--- config.mk ---
export PLATFORM = asap7
export DESIGN_NAME = stitch_sb_mp_flat
export DESIGN_NICKNAME = d
export VERILOG_FILES = /design/src/rtl/stitch_sb_mp_if.sv /design/src/rtl/stitch_sb_mp.sv /design/src/flat_wrapper.sv
export SDC_FILE = /design/constraint.sdc
export NUM_CORES = 1
export LEC_CHECK = 0
export ABC_AREA = 1
export BUFFER_PORTS_ARGS = -buffer_cell BUFx2_ASAP7_75t_R
export CORE_AREA = 1 1 11.1 8.3
export CORNER = TC
export CTS_BUF_LIST = BUFx16f_ASAP7_75t_R
export CTS_CLUSTER_DIAMETER = 25
export DETAILED_ROUTE_END_ITERATION = 12
export DIE_AREA = 0 0 12.1 9.3
export HOLD_SLACK_MARGIN = 8.0
export PLACE_DENSITY = 0.69
export RECOVER_POWER = 25
export SLEW_MARGIN = 5
export SYNTH_ARGS = -nofsm -noshare
export SYNTH_HDL_FRONTEND = slang
export SYNTH_SLANG_ARGS = --single-unit
--- constraint.sdc ---
# times in ps, capacitances in fF
create_clock -name clk_i -period 240 [get_ports clk_i]
set_input_delay 48 -clock clk_i [delete_from_list [all_inputs] [get_ports clk_i]]
set_output_delay 48 -clock clk_i [all_outputs]
set_load 5 [all_outputs]
--- src/rtl/stitch_sb_mp_if.sv ---
`default_nettype none
// +----------------------------------------------------------------------------+
// | Module   : stitch_sb_mp_if                                                 |
// | Brief    : Push / multi-pop / hazard-test bundle for stitch_sb_mp.         |
// | Revision : 1.0 - initial release                                           |
// +----------------------------------------------------------------------------+
interface stitch_sb_mp_if #(
  parameter int AddrWidth    = 5,
  parameter int Depth        = 4,
  parameter int NumPop       = 2,
  parameter int NumTestAddrs = 3
);
  localparam int IdxW = (Depth > 1) ? $clog2(Depth) : 1;
  localparam int CntW = $clog2(Depth + 1);

  logic                                   flush_i;
  logic [AddrWidth-1:0]                   push_addr_i;
  logic                                   push_valid_i;
  logic                                   push_ready_o;
  logic [IdxW-1:0]                        push_index_o;
  logic [NumPop-1:0][IdxW-1:0]            pop_index_i;
  logic [NumPop-1:0]                      pop_valid_i;
  logic [NumTestAddrs-1:0][AddrWidth-1:0] test_addr_i;
  logic [NumTestAddrs-1:0]                test_addr_present_o;
  logic                                   full_o;
  logic                                   empty_o;
  logic [CntW-1:0]                        usage_o;

  modport slave (
    input  flush_i, push_addr_i, push_valid_i, pop_index_i, pop_valid_i, test_addr_i,
    output push_ready_o, push_index_o, test_addr_present_o, full_o, empty_o, usage_o
  );

  modport master (
    output flush_i, push_addr_i, push_valid_i, pop_index_i, pop_valid_i, test_addr_i,
    input  push_ready_o, push_index_o, test_addr_present_o, full_o, empty_o, usage_o
  );
endinterface
`default_nettype wire

--- src/rtl/stitch_sb_mp.sv ---
`default_nettype none
// +----------------------------------------------------------------------------+
// | Module   : stitch_sb_mp                                                    |
// | Brief    : Pending-write scoreboard with multi-port release and hazard     |
// |            test ports; allocation state is the valid-bit vector alone.     |
// | Revision : 1.0 - initial release                                           |
// +----------------------------------------------------------------------------+
module stitch_sb_mp #(
  parameter int AddrWidth    = 5,
  parameter int Depth        = 4,
  parameter int NumPop       = 2,
  parameter int NumTestAddrs = 3,
  parameter int PopBypass    = 1,
  parameter int IgnoreZero   = 1
) (
  input  logic           clk_i,
  input  logic           rst_i,
  stitch_sb_mp_if.slave  bus
);
  // Interface instance must carry the same AddrWidth/Depth/NumPop/NumTestAddrs.
  localparam int IdxW = (Depth > 1) ? $clog2(Depth) : 1;
  localparam int CntW = $clog2(Depth + 1);

  logic [Depth-1:0]     r_valid;
  logic [AddrWidth-1:0] r_addr [Depth];

  logic [IdxW-1:0]         w_free_idx;
  logic                    w_found;
  logic [Depth-1:0]        w_pop_mask;
  logic [Depth-1:0]        w_masked;
  logic [Depth-1:0]        w_push_onehot;
  logic [CntW-1:0]         w_usage;
  logic                    w_full;
  logic                    w_push_fire;
  logic [NumTestAddrs-1:0] w_present;

  always_comb begin
    w_free_idx = '0;
    w_found    = 1'b0;
    for (int i = 0; i < Depth; i++) begin
      if (!r_valid[i] && !w_found) begin
        w_free_idx = IdxW'(i);
        w_found    = 1'b1;
      end
    end
  end

  // Pops matching no valid entry, or naming an index beyond Depth, select nothing.
  always_comb begin
    w_pop_mask = '0;
    for (int i = 0; i < Depth; i++) begin
      for (int k = 0; k < NumPop; k++) begin
        if (bus.pop_valid_i[k] && (bus.pop_index_i[k] == IdxW'(i))) begin
          w_pop_mask[i] = 1'b1;
        end
      end
    end
  end

  always_comb begin
    w_usage = '0;
    for (int i = 0; i < Depth; i++) begin
      w_usage = w_usage + CntW'(r_valid[i]);
    end
  end

  assign w_full      = (w_usage == CntW'(Depth));
  assign w_push_fire = bus.push_valid_i && !w_full;

  always_comb begin
    w_push_onehot = '0;
    for (int i = 0; i < Depth; i++) begin
      w_push_onehot[i] = w_push_fire && (w_free_idx == IdxW'(i));
    end
  end

  if (PopBypass != 0) begin : g_bypass
    assign w_masked = w_pop_mask;
  end else begin : g_no_bypass
    assign w_masked = '0;
  end

  // Push target is always an invalid entry, so applying the push after the pop never loses it.
  always_ff @(posedge clk_i) begin
    if (rst_i) begin
      r_valid <= '0;
    end else if (bus.flush_i) begin
      r_valid <= '0;
    end else begin
      r_valid <= (r_valid & ~w_pop_mask) | w_push_onehot;
    end
  end

  always_ff @(posedge clk_i) begin
    for (int i = 0; i < Depth; i++) begin
      if (w_push_onehot[i] && !bus.flush_i && !rst_i) begin
        r_addr[i] <= bus.push_addr_i;
      end
    end
  end

  always_comb begin
    w_present = '0;
    for (int j = 0; j < NumTestAddrs; j++) begin
      for (int i = 0; i < Depth; i++) begin
        if (r_valid[i] && !w_masked[i] && (r_addr[i] == bus.test_addr_i[j])) begin
          w_present[j] = 1'b1;
        end
      end
      if ((IgnoreZero != 0) && (bus.test_addr_i[j] == '0)) begin
        w_present[j] = 1'b0;
      end
    end
  end

  assign bus.test_addr_present_o = w_present;
  assign bus.push_index_o        = w_free_idx;
  assign bus.usage_o             = w_usage;
  assign bus.full_o              = w_full;
  assign bus.empty_o             = (w_usage == '0);
  assign bus.push_ready_o        = !w_full;

endmodule
`default_nettype wire
--- src/flat_wrapper.sv ---
// flat-port wrapper written by rule: the top's interface ports become plain ports
module stitch_sb_mp_flat 
#(
  parameter int AddrWidth    = 5,
  parameter int Depth        = 4,
  parameter int NumPop       = 2,
  parameter int NumTestAddrs = 3,
  parameter int PopBypass    = 1,
  parameter int IgnoreZero   = 1
)
  (clk_i, rst_i, bus_flush_i, bus_push_addr_i, bus_push_valid_i, bus_pop_index_i, bus_pop_valid_i, bus_test_addr_i, bus_push_ready_o, bus_push_index_o, bus_test_addr_present_o, bus_full_o, bus_empty_o, bus_usage_o);
  stitch_sb_mp_if #(.AddrWidth(AddrWidth), .Depth(Depth), .NumPop(NumPop), .NumTestAddrs(NumTestAddrs)) bus_i ();
  input  logic clk_i;
  input  logic rst_i;
  input wire logic [$bits(bus_i.flush_i)-1:0] bus_flush_i;
  input wire logic [$bits(bus_i.push_addr_i)-1:0] bus_push_addr_i;
  input wire logic [$bits(bus_i.push_valid_i)-1:0] bus_push_valid_i;
  input wire logic [$bits(bus_i.pop_index_i)-1:0] bus_pop_index_i;
  input wire logic [$bits(bus_i.pop_valid_i)-1:0] bus_pop_valid_i;
  input wire logic [$bits(bus_i.test_addr_i)-1:0] bus_test_addr_i;
  output wire logic [$bits(bus_i.push_ready_o)-1:0] bus_push_ready_o;
  output wire logic [$bits(bus_i.push_index_o)-1:0] bus_push_index_o;
  output wire logic [$bits(bus_i.test_addr_present_o)-1:0] bus_test_addr_present_o;
  output wire logic [$bits(bus_i.full_o)-1:0] bus_full_o;
  output wire logic [$bits(bus_i.empty_o)-1:0] bus_empty_o;
  output wire logic [$bits(bus_i.usage_o)-1:0] bus_usage_o;
  assign bus_i.flush_i = bus_flush_i;
  assign bus_i.push_addr_i = bus_push_addr_i;
  assign bus_i.push_valid_i = bus_push_valid_i;
  assign bus_i.pop_index_i = bus_pop_index_i;
  assign bus_i.pop_valid_i = bus_pop_valid_i;
  assign bus_i.test_addr_i = bus_test_addr_i;
  assign bus_push_ready_o = bus_i.push_ready_o;
  assign bus_push_index_o = bus_i.push_index_o;
  assign bus_test_addr_present_o = bus_i.test_addr_present_o;
  assign bus_full_o = bus_i.full_o;
  assign bus_empty_o = bus_i.empty_o;
  assign bus_usage_o = bus_i.usage_o;
  stitch_sb_mp #(.AddrWidth(AddrWidth), .Depth(Depth), .NumPop(NumPop), .NumTestAddrs(NumTestAddrs), .PopBypass(PopBypass), .IgnoreZero(IgnoreZero)) u_core (.clk_i(clk_i), .rst_i(rst_i), .bus(bus_i));
endmodule
== Word-level counts from Yosys, hierarchy flattened ==
Memory sizes are Yosys's and may differ from the RTL's.
Cells that the tools add are included.

* Mux-type cells: 46
* Equal/unequal tests: 22
* Reduce and logical (&&, ||, !) cells: 63
* Bitwise logic cells: 3
* Add/sub/neg operators: 3

{| class="wikitable"
|+ Operator list
! operator !! number
|-
| 5-bit equality test || 12
|-
| 1-bit logical AND || 40
|-
| 1-bit two-way mux || 38
|-
| 5-bit zero test || 3
|-
| 5-bit two-way mux || 3
|-
| 5-bit OR reduction || 3
|-
| 2-bit equality test (second input constant) || 6
|-
| 1-bit zero test || 12
|-
| 2-bit two-way mux || 5
|-
| 3-bit by 1-bit adder with 3-bit output || 2
|-
| 2-bit by 1-bit equality test with 1-bit output (second input constant) || 3
|-
| 2-bit zero test || 3
|-
| 4-bit bitwise AND || 1
|-
| 4-bit inverter || 1
|-
| 4-bit OR || 1
|-
| 3-bit equality test (second input constant) || 1
|-
| 3-bit zero test || 1
|-
| 1-bit by 1-bit adder with 2-bit output || 1
|-
| 2-bit OR reduction || 1
|}

* Input port bits: 30
* Word-level logic and storage cells: 139
* Memories: 1
* Register bits: 4
* Memory bits (writable): 20
* Output and inout bits: 11

{| class="wikitable"
|+ Memory list
! memory !! depth !! bits a word !! read ports !! clocked after Yosys merged registers in !! wr ports !! line !! source
|-
| u_core.r_addr || 4 || 5 || 4 || 0 || 1 || stitch_sb_mp.sv:25 || <nowiki>logic [AddrWidth-1:0] r_addr [Depth];</nowiki>
|}

== Longest topological paths before layout ==
Gate-level depths: netlist of the first run.

* Word-level depth: 19
* Depth in mapped cells: 8
* Mapped depth without buffers: 8

== Least setup slack after synthesis of the first run ==
Ideal clock, no wire load.

* Path kind: reg2out
* Start: memory u_core.r_addr[2][1]
* End: output port bus_test_addr_present_o[2]
* Required time: 192.0 ps
* Slack: 3.4 ps
* Path buffers: 0
* Arrival: 188.6 ps
* Stages on the path, launching flop included: 6
* Cell sequence: DFFHQNx1 XNOR2x2 OR3x1 NOR2x1 NOR2x1 AOI21x1

{| class="wikitable"
|+ RTL lines
! what !! line !! source
|-
| from (decl) || stitch_sb_mp.sv:25 ||
|-
| to (decl) || flat_wrapper.sv:23 || <nowiki>output wire logic [$bits(bus_i.test_addr_present_o)-1:0] bus_test_addr_present_o;</nowiki>
|}

== Worst setup path in the final report of the first run ==
* Start: register u_core.r_valid[1]
* End: output port bus_push_ready_o

* Cells in the longest elaborated chain, start to end: 5

{| class="wikitable"
|+ Ends and longest elaborated chain
! what !! line !! source
|-
| from (decl) || stitch_sb_mp.sv:24 || <nowiki>logic [Depth-1:0] r_valid;</nowiki>
|-
| from (signal assigned) || stitch_sb_mp.sv:90 || <nowiki>r_valid <= (r_valid & ~w_pop_mask) | w_push_onehot;</nowiki>
|-
| 1-bit by 1-bit adder with 2-bit output || stitch_sb_mp.sv:63 || <nowiki>w_usage = w_usage + CntW'(r_valid[i]);</nowiki>
|-
| 3-bit by 1-bit adder with 3-bit output (2 in a row) || stitch_sb_mp.sv:63 ||
|-
| 3-bit equality test || stitch_sb_mp.sv:67 || <nowiki>assign w_full = (w_usage == CntW'(Depth));</nowiki>
|-
| 1-bit zero test || stitch_sb_mp.sv:121 || <nowiki>assign bus.push_ready_o = !w_full;</nowiki>
|-
| to (decl) || flat_wrapper.sv:21 || <nowiki>output wire logic [$bits(bus_i.push_ready_o)-1:0] bus_push_ready_o;</nowiki>
|}

No other way between the ends.

==> results of run 1 <==
[synthesized netlist by cell type (3+ instances only)]
| master | n | area (sq um) |
|---|---|---|
| AND2x2 | 3 | 0.262 |
| AND3x1 | 4 | 0.350 |
| AO21x1 | 15 | 1.31 |
| AO21x2 | 4 | 0.408 |
| AOI21x1 | 6 | 0.700 |
| BUFx2 | 4 | 0.292 |
| BUFx6f | 4 | 0.583 |
| DFFHQNx1 | 24 | 7.00 |
| INVx1 | 16 | 0.700 |
| NAND2x1 | 23 | 2.01 |
| NAND3x1 | 14 | 2.25 |
| NOR2x1 | 31 | 2.71 |
| NOR3x1 | 10 | 1.60 |
| OA21x2 | 5 | 0.510 |
| OR3x1 | 4 | 0.350 |
| OR4x1 | 3 | 0.306 |
| XNOR2x2 | 11 | 1.76 |
| XOR2x2 | 51 | 8.18 |
[registers in the layout, indices dropped and copies added, names as in the netlist]
name	count
u_core.r_valid	4
u_core.r_addr	20
[logic make-up (layout without fill, tap and decap cells)]
logic type                 Yosys count  count (layout)
DFF                                 24              24
buffers and inverters               26             114
adders and majority gates            1               1
and+or+nand+nor                     97              97
xor gates and xnor gates            62              62
AOI/OAI and AO/OA                   34              34
[worst register-to-register path, stage delays in order, from the launching register on]
cell,delay [ps]
DFFHQNx1,64
BUFx3,30
NOR2x1,26
AND3x4,34
AND2x2,41
NOR2x1,19
AO21x2,27
[placed cells by master (no fill, tap or decap), drive strengths merged]
cell    instances
AOI21           6
NAND3          14
AND2            4
NOR3           10
FA              1
BUF            96
OAI21           2
OR3             4
DFFHQN         24
INV            18
OR4             3
AND4            1
AO32            2
NOR2           33
NAND2          23
XOR2           51
AO21           19
XNOR2          11
OA21            5
AND3            5
[per-layer routing]
metal  part of all wire (%)  wire length (um)  up-vias  track usage, %
M1                        -                 -      957               -
M2                       42               284     1247            17.8
M3                       47               319      103            14.0
M4                      6.9                47       30            1.99
M5                      4.1                28        0            2.42
M6                        0                 0        0               0
M7                        0                 0        -               0
[timing repair]
action	in CTS	in global routing
gates resized for setup	29	6
setup buffers	5	1
endpoints found under the setup margin	16	11
gates cloned	0	0
pin swaps	13	4
[metrics by stage]
stage	std cells	setup WS, ps	total power [mW]	util (%)	TNS (ps)
floorplan	244	3.36	0.303	-	0
global placement	374	-28.9	0.358	57.5	-115
detailed placement	374	-28.1	0.360	57.5	-133
CTS	383	-47.1	0.496	60.9	-352
global route	384	-54.5	0.509	61.1	-601
finish	384	-47.6	0.497	61.1	-465
[power by group]
part	total, mW	internal, mW	switching, mW
registers	0.160	0.141	0.0188
clock network	0.134	0.0884	0.0453
logic	0.203	0.124	0.0790
[worst paths after layout]
check | start | endpoint | slack [ps] | cells past startpoint
hold / removal | bus_push_addr_i[3] | u_core.r_addr[2][3] | 38 | 2
setup reg to reg | u_core.r_valid[1] | u_core.r_addr[3][0] | -6 | 6
hold reg to reg | u_core.r_addr[1][2] | u_core.r_addr[1][2] | 87 | 2
setup / recovery | u_core.r_valid[1] | bus_push_ready_o | -48 | 6
[area by class of cell]
type	count	area [sq um]
clock buffers	3	0.962
clock inverters	1	0.0729
fillers	363	27.4
inverters	17	0.816
multi-input cells	194	24.3
flip-flops and latches	24	7.01
well taps	52	1.52
repair buffers	93	8.44
==> impl_metrics.tcl, run 1 <==
set metrics [dict create \
    via_per_inst 6.09 \
    boundaryPins 41 \
    min_period_ps 288 \
    die_w_um 12.1 \
    place_area_sq_um 40.6 \
    clockBufferDepth 2 \
    dpl.hpwl_um 555 \
    wl_um 680 \
    slew_violations 0 \
    tightestPinTransition_ps 55.8 \
    crit_required_ps 192 \
    setup_viol 21 \
    core-area_sq_um 70.5 \
    vias 2337 \
    grt_overflow 0 \
    syn_area_sq_um 32.9 \
    drive_gt1_share_pct 55.1 \
    hold_buffers 0 \
    slowest_delay_ps 64 \
    slew_headroom_pct 82.6 \
    antenna_cells 0 \
    start_util_pct 46.7 \
    period_share_pct 120 \
    clk_latency_ps 37 \
    synthSimpleGateAreaFrac_pct 31.9 \
    vdd_ir_drop_max_uv 4780 \
    synth-seq-cells 24 \
    crit_top_cell "BUFx6f" \
    synthToLayoutAreaGrowth_pct 30.9 \
    status "finished with violations" \
    powerDensity_mw_per_mm2 11500 \
    synth_cell_type_count 27 \
    arrival_ps 240 \
    drc 0 \
    path_cells "BUFx3 -> NOR2x1 -> BUFx6f -> AND3x4 -> INVx3 -> BUFx6f" \
    num_rows 26 \
    drv_cap 0 \
    fin_ws_ps -47.6 \
    yosys_most_used_dff "DFFHQNx1" \
    hp-class "in2reg" \
    cp_max_fo 4 \
    cts_root_buf "BUFx16f" \
    gp_congestion 0.517 \
    p_leak_nw 41.6 \
    grt_pass1_vias 2270 \
    htree_num_levels 1 \
    synth_nets 275 \
    yosys_warnings 1 \
    grt_usage_pct 7.45 \
    path_class "reg2out" \
    slowest_stage "DFFHQNx1" \
    synth_compound_area_share_pct 10.3 \
    violations "negative setup slack" \
    netlist_instances 244 \
    cts_tree "built" \
    seq_area_frac_synth_pct 21.2 \
    synth_comb_area_leader "simple AND/OR/NAND/NOR gates" \
    fmaxAchievable_mhz 3480 \
    synth_fa_ha_area_share_pct 0.620 \
    grt_max_degree 15 \
    die_h_um 9.30 \
    crit_path_start_kind "flip-flop" \
    first_iter_violations 25 \
    rsz0062_at_grt "yes" \
    portBuffers 40 \
    fin_nets 364 \
    whs_ps 37.9 \
    synthXorXnorAreaFrac_pct 30.2 \
    die_area_sq_um 113 \
    postRouteAntennaNets 0 \
    clock_skew_ps 1.34 \
    cts_sinks 24 \
    drt_first_pass_iters 3 \
    syn_area_per_cell_sq_um 0.135 \
    numCtsBuffers 3 \
    path_clk_slew_ps 12 \
    synthArstFlopShare_pct 0 \
    path_delay_family "buffers and inverters" \
    cp-end-kind "output pin" \
    fin_area_sq_um 43.1 \
    cp_num_buf_inv 4 \
    hold_viol 0 \
    drt-wirelength-per-cell_um 1.77 \
    grt_pass1_wl_um 1060 \
]
(Power assumes the default switching activity.)
==> run 2, diff against run 1 <==
- clock period: 240 -> 370 ps (I/O delays scaled with it)
==> run 2 against run 1 <==
- the flow now finishes without violations
- first-iteration DRC count is 56% lower
- wire length decreased by 11%
- sequential share of layout area grew 2.5 points
- design area down 14%
- critical endpoint is now bus_test_addr_present_o[2]
- core utilization down 8.4 points
- register-to-register slack gained 120 ps
==> impl_metrics.tcl, run 2 (same netlist as run 1, synthesis figures left out) <==
set metrics [dict create \
    status "completed" \
    vias 2092 \
    wl_m4_um 32 \
    cp_max_fo 7 \
    largest_reg_flops 20 \
    tightestPinTransition_ps 101 \
    die_area_sq_um 113 \
    numCtsBuffers 3 \
    cts_root_buf "BUFx16f" \
    die_w_um 12.1 \
    postRouteAntennaNets 0 \
    placedCellCount 327 \
    drt-wirelength-per-cell_um 1.82 \
    min_period_ps 335 \
    finalSetupTns_ps 0 \
    via_per_inst 6.32 \
    antenna_cells 0 \
    grt_pass1_vias 1977 \
    cts_sinks 24 \
    final_cells 331 \
    layout_commonest_cell "XOR2x2" \
    grt_usage_pct 6.71 \
    crit_path_start_kind "flip-flop" \
    period_share_pct 90.5 \
    drt_first_pass_iters 2 \
    grt_max_degree 15 \
    whs_ps 62.6 \
    portBuffers 40 \
    p_leak_nw 29.8 \
    cp-end-kind "output pin" \
    powerDensity_mw_per_mm2 8080 \
    htree_num_levels 1 \
    hold_viol 0 \
    fin_nets 311 \
    arrival_ps 261 \
    total_power_mw 0.301 \
    rsz0062_at_grt "no" \
    crit_top_cell "NOR2x1" \
    final_cell_mix "XOR2x2, BUFx2, NOR2x1, DFFHQNx1, NAND2x1" \
    core-area_sq_um 70.5 \
    crit_required_ps 296 \
    clock_skew_ps 1.87 \
    drv_cap 0 \
    first_iter_violations 11 \
    boundaryPins 41 \
    drc 0 \
    wirelength_m2_um 287 \
    grt_overflow 0 \
    synthToLayoutAreaGrowth_pct 12.9 \
    slew_violations 0 \
    dpl.hpwl_um 504 \
    start_util_pct 46.7 \
    vdd_ir_drop_max_uv 2800 \
    setup_viol 0 \
    hp-class "in2reg" \
    fin_ws_ps 35.1 \
    wl_m3_um 253 \
    path_clk_slew_ps 13 \
    gp_congestion 0.531 \
    path_cells "INVx1 -> OAI21x1 -> NOR2x1 -> NAND2x1 -> NOR2x1 -> NOR2x1 -> AOI21x1 -> BUFx2" \
    largest_register "u_core.r_addr" \
    cts_resized 0 \
    slowest_stage "DFFHQNx1" \
    slowest_delay_ps 81 \
    clk_latency_ps 37 \
    slew_headroom_pct 68.4 \
    hold_buffers 0 \
    die_h_um 9.30 \
    largestRegisters "u_core.r_addr (20), u_core.r_valid (4)" \
    wl_um 604 \
    pre_cts_slack_ps 46.7 \
    grt_pass1_wl_um 953 \
    cts_tree "built" \
    clockBufferDepth 2 \
    path_class "reg2out" \
    drive_gt1_share_pct 44.1 \
    postCtsSetupRepairBufs 0 \
    num_rows 26 \
    fmaxAchievable_mhz 2990 \
]
run 2: final cells by class:
cell class | count | area (sq um)
fillers | 365 | 33.3
multi-input cells | 194 | 24.0
flip-flops and latches | 24 | 7.00
repair buffers | 40 | 2.92
well taps | 52 | 1.52
clock buffers | 3 | 0.962
inverters | 17 | 0.744
clock inverters | 1 | 0.0729
run 2: path summary, 6_finish.rpt:
check	from	to	slack, ps	cells past startpoint
hold reg to reg	u_core.r_valid[2]	u_core.r_valid[2]	73	1
setup reg to reg	u_core.r_valid[1]	u_core.r_addr[2][2]	117	5
hold / removal	bus_push_addr_i[0]	u_core.r_addr[1][0]	63	2
setup / recovery	u_core.r_valid[1]	bus_test_addr_present_o[2]	35	8
run 2: stage by stage:
step / area, sq um / utilization [%]
floorplan: 32.9 / -
global placement: 36.2 / 51.4
detailed placement: 36.2 / 51.4
CTS: 37.3 / 52.9
global route: 37.2 / 52.8
finish: 37.2 / 52.8
run 2: power by group:
part           leakage, nW  internal, mW  total, mW  switching, mW
clock network         1.61        0.0573     0.0874         0.0301
registers             5.31        0.0917      0.109         0.0169
logic                 22.9        0.0630      0.105         0.0416
run 2: critical path: cells and delay by family, from the launching register on:
family | cells | cell delay, ps
AND/OR/NAND/NOR | 4 | 56
buffers and inverters | 2 | 55
AO/OA/AOI/OAI | 2 | 29
flip-flops | 1 | 81
run 2: per-layer routing:
layer | GRT usage, % | vias to the layer above | part of all wire, %
M7 | 0 | - | 0
M6 | 0 | 0 | 0
M5 | 2.64 | 0 | 5.0
M4 | 1.61 | 29 | 5.3
M3 | 11.7 | 83 | 42
M2 | 16.9 | 1128 | 48
M1 | - | 852 | -
==> run 3, diff against run 2 <==
- BUFFER_PORTS_ARGS: -buffer_cell BUFx2_ASAP7_75t_R -> -buffer_cell BUFx4_ASAP7_75t_R
==> run 3 against run 2 <==
- sequential share of layout area is 0.57 points lower
- sequential power hardly changed
- critical path depth stayed put
- combinational power hardly changed
- cell count stayed put
- worst setup slack worse by 3.7 ps
- total power is 1.1% higher
- largest cell class unchanged
==> impl_metrics.tcl, run 3 (same netlist as run 1, synthesis figures left out) <==
set metrics [dict create \
    cp-end-kind "output pin" \
    via_per_inst 6.22 \
    p_leak_nw 32.3 \
    wl_um 607 \
    drc 0 \
    dpl.hpwl_um 506 \
    rrSetupSlack_ps 122 \
    min_path_cells 2 \
    crit_required_ps 296 \
    pre_cts_slack_ps 44.1 \
    drt-wirelength-per-cell_um 1.83 \
    grt_overflow 0 \
    layout_commonest_cell "XOR2x2" \
    fin_nets 311 \
    min_period_ps 339 \
    cts_sinks 24 \
    slew_headroom_pct 67.6 \
    largest_register "u_core.r_addr" \
    crit_path_end "bus_test_addr_present_o[2]" \
    die_h_um 9.30 \
    vdd_ir_drop_max_uv 2670 \
    antenna_cells 0 \
    clk_latency_ps 37 \
    boundaryPins 41 \
    fillers 363 \
    path_class "reg2out" \
    gp_congestion 0.538 \
    r2r-start "u_core.r_valid[1]" \
    slew_violations 0 \
    cp_max_fo 6 \
    rsz0062_at_grt "no" \
    hold_buffers 0 \
    clockBufferDepth 2 \
    setup_viol 0 \
    portBuffers 40 \
    die_w_um 12.1 \
    grt_usage_pct 6.63 \
    grt_pass1_wl_um 969 \
    final_cells 331 \
    final_util_pct 54.4 \
    fin_ws_ps 31.3 \
    grt_pass1_vias 1978 \
    finalSetupTns_ps 0 \
    reg2reg_depth 5 \
    fin_area_sq_um 38.4 \
    period_share_pct 91.5 \
    drt_first_pass_iters 2 \
    status "completed" \
    powerDensity_mw_per_mm2 7920 \
    hp-class "in2reg" \
    arrival_ps 265 \
    hold_viol 0 \
    largestRegisters "u_core.r_addr (20), u_core.r_valid (4)" \
    cts_tree "built" \
    cts_root_buf "BUFx16f" \
    rr_endpoint "u_core.r_addr[2][2]" \
    tightestPinTransition_ps 104 \
    multi_input_area_sq_um 24.0 \
    cts_resized 0 \
    num_rows 26 \
    postCtsSetupRepairBufs 0 \
    final_cell_mix "XOR2x2, BUFx4, NOR2x1, DFFHQNx1, NAND2x1" \
    first_iter_violations 21 \
    place_area_sq_um 37.4 \
    htree_num_levels 1 \
    vias 2060 \
    core-area_sq_um 70.5 \
    die_area_sq_um 113 \
    largest_reg_flops 20 \
    ff_latch_area_sq_um 7.00 \
    drv_cap 0 \
    start_util_pct 46.7 \
    grt_max_degree 15 \
    path_clk_slew_ps 12 \
    crit_path_start_kind "flip-flop" \
    placedCellCount 327 \
    synthToLayoutAreaGrowth_pct 16.5 \
    clock_skew_ps 1.47 \
    fmaxAchievable_mhz 2950 \
    cp-startpoint "u_core.r_valid[2]" \
    numCtsBuffers 3 \
    drive_gt1_share_pct 44.1 \
    postRouteAntennaNets 0 \
]
## run 3: changes by cell type in the layout (fill, tap and decap cells not counted)
cell   delta
BUFx4    +40
BUFx2    -40
## run 3: worst min path at each step
stage	startpoint	endpoint	slack [ps]
2_1_floorplan	u_core.r_valid[2]	u_core.r_valid[2]	73
3_3_place_gp	u_core.r_valid[2]	u_core.r_valid[2]	77
3_5_place_dp	u_core.r_valid[2]	u_core.r_valid[2]	77
4_1_cts	bus_push_addr_i[0]	u_core.r_addr[1][0]	70
5_1_grt	bus_push_addr_i[1]	u_core.r_addr[1][1]	70
6_report	bus_push_addr_i[3]	u_core.r_addr[0][3]	69
## run 3: cell type report
class	count	area share, %
flip-flops and latches	24	18.2
well taps	52	3.95
clock inverters	1	0.190
clock buffers	3	2.51
repair buffers	40	10.6
inverters	17	1.94
multi-input cells	194	62.5
## run 3: report_power, final
| group | total (mW) | switching [mW] | internal [mW] |
|---|---|---|---|
| combinational | 0.108 | 0.0415 | 0.0665 |
| clock | 0.0869 | 0.0296 | 0.0573 |
| sequential | 0.109 | 0.0170 | 0.0917 |
## run 3: layer usage
metal	GRT usage, %	wire (um)	up-vias
M1	-	-	852
M2	17.8	301	1107
M3	11.4	254	74
M4	1.47	26	27
M5	1.60	24	0
M6	0	0	0
M7	0	0	-
## run 3: critical path: stages (launching register included)
cell and delay (ps):
DFFHQNx1 63, INVx1 41, OAI21x1 21, NOR2x1 19, NAND2x1 12, NOR2x1 12, NOR2x1 15, AOI21x1 13
BUFx4 30
## run 3: stage by stage
| stage | hold WS, ps | total power [mW] |
|---|---|---|
| after floorplan | 73.4 | 0.196 |
| after global placement | 76.9 | 0.218 |
| after detailed placement | 76.7 | 0.219 |
| after CTS | 69.5 | 0.304 |
| after global routing | 69.6 | 0.311 |
| final | 69.3 | 0.304 |
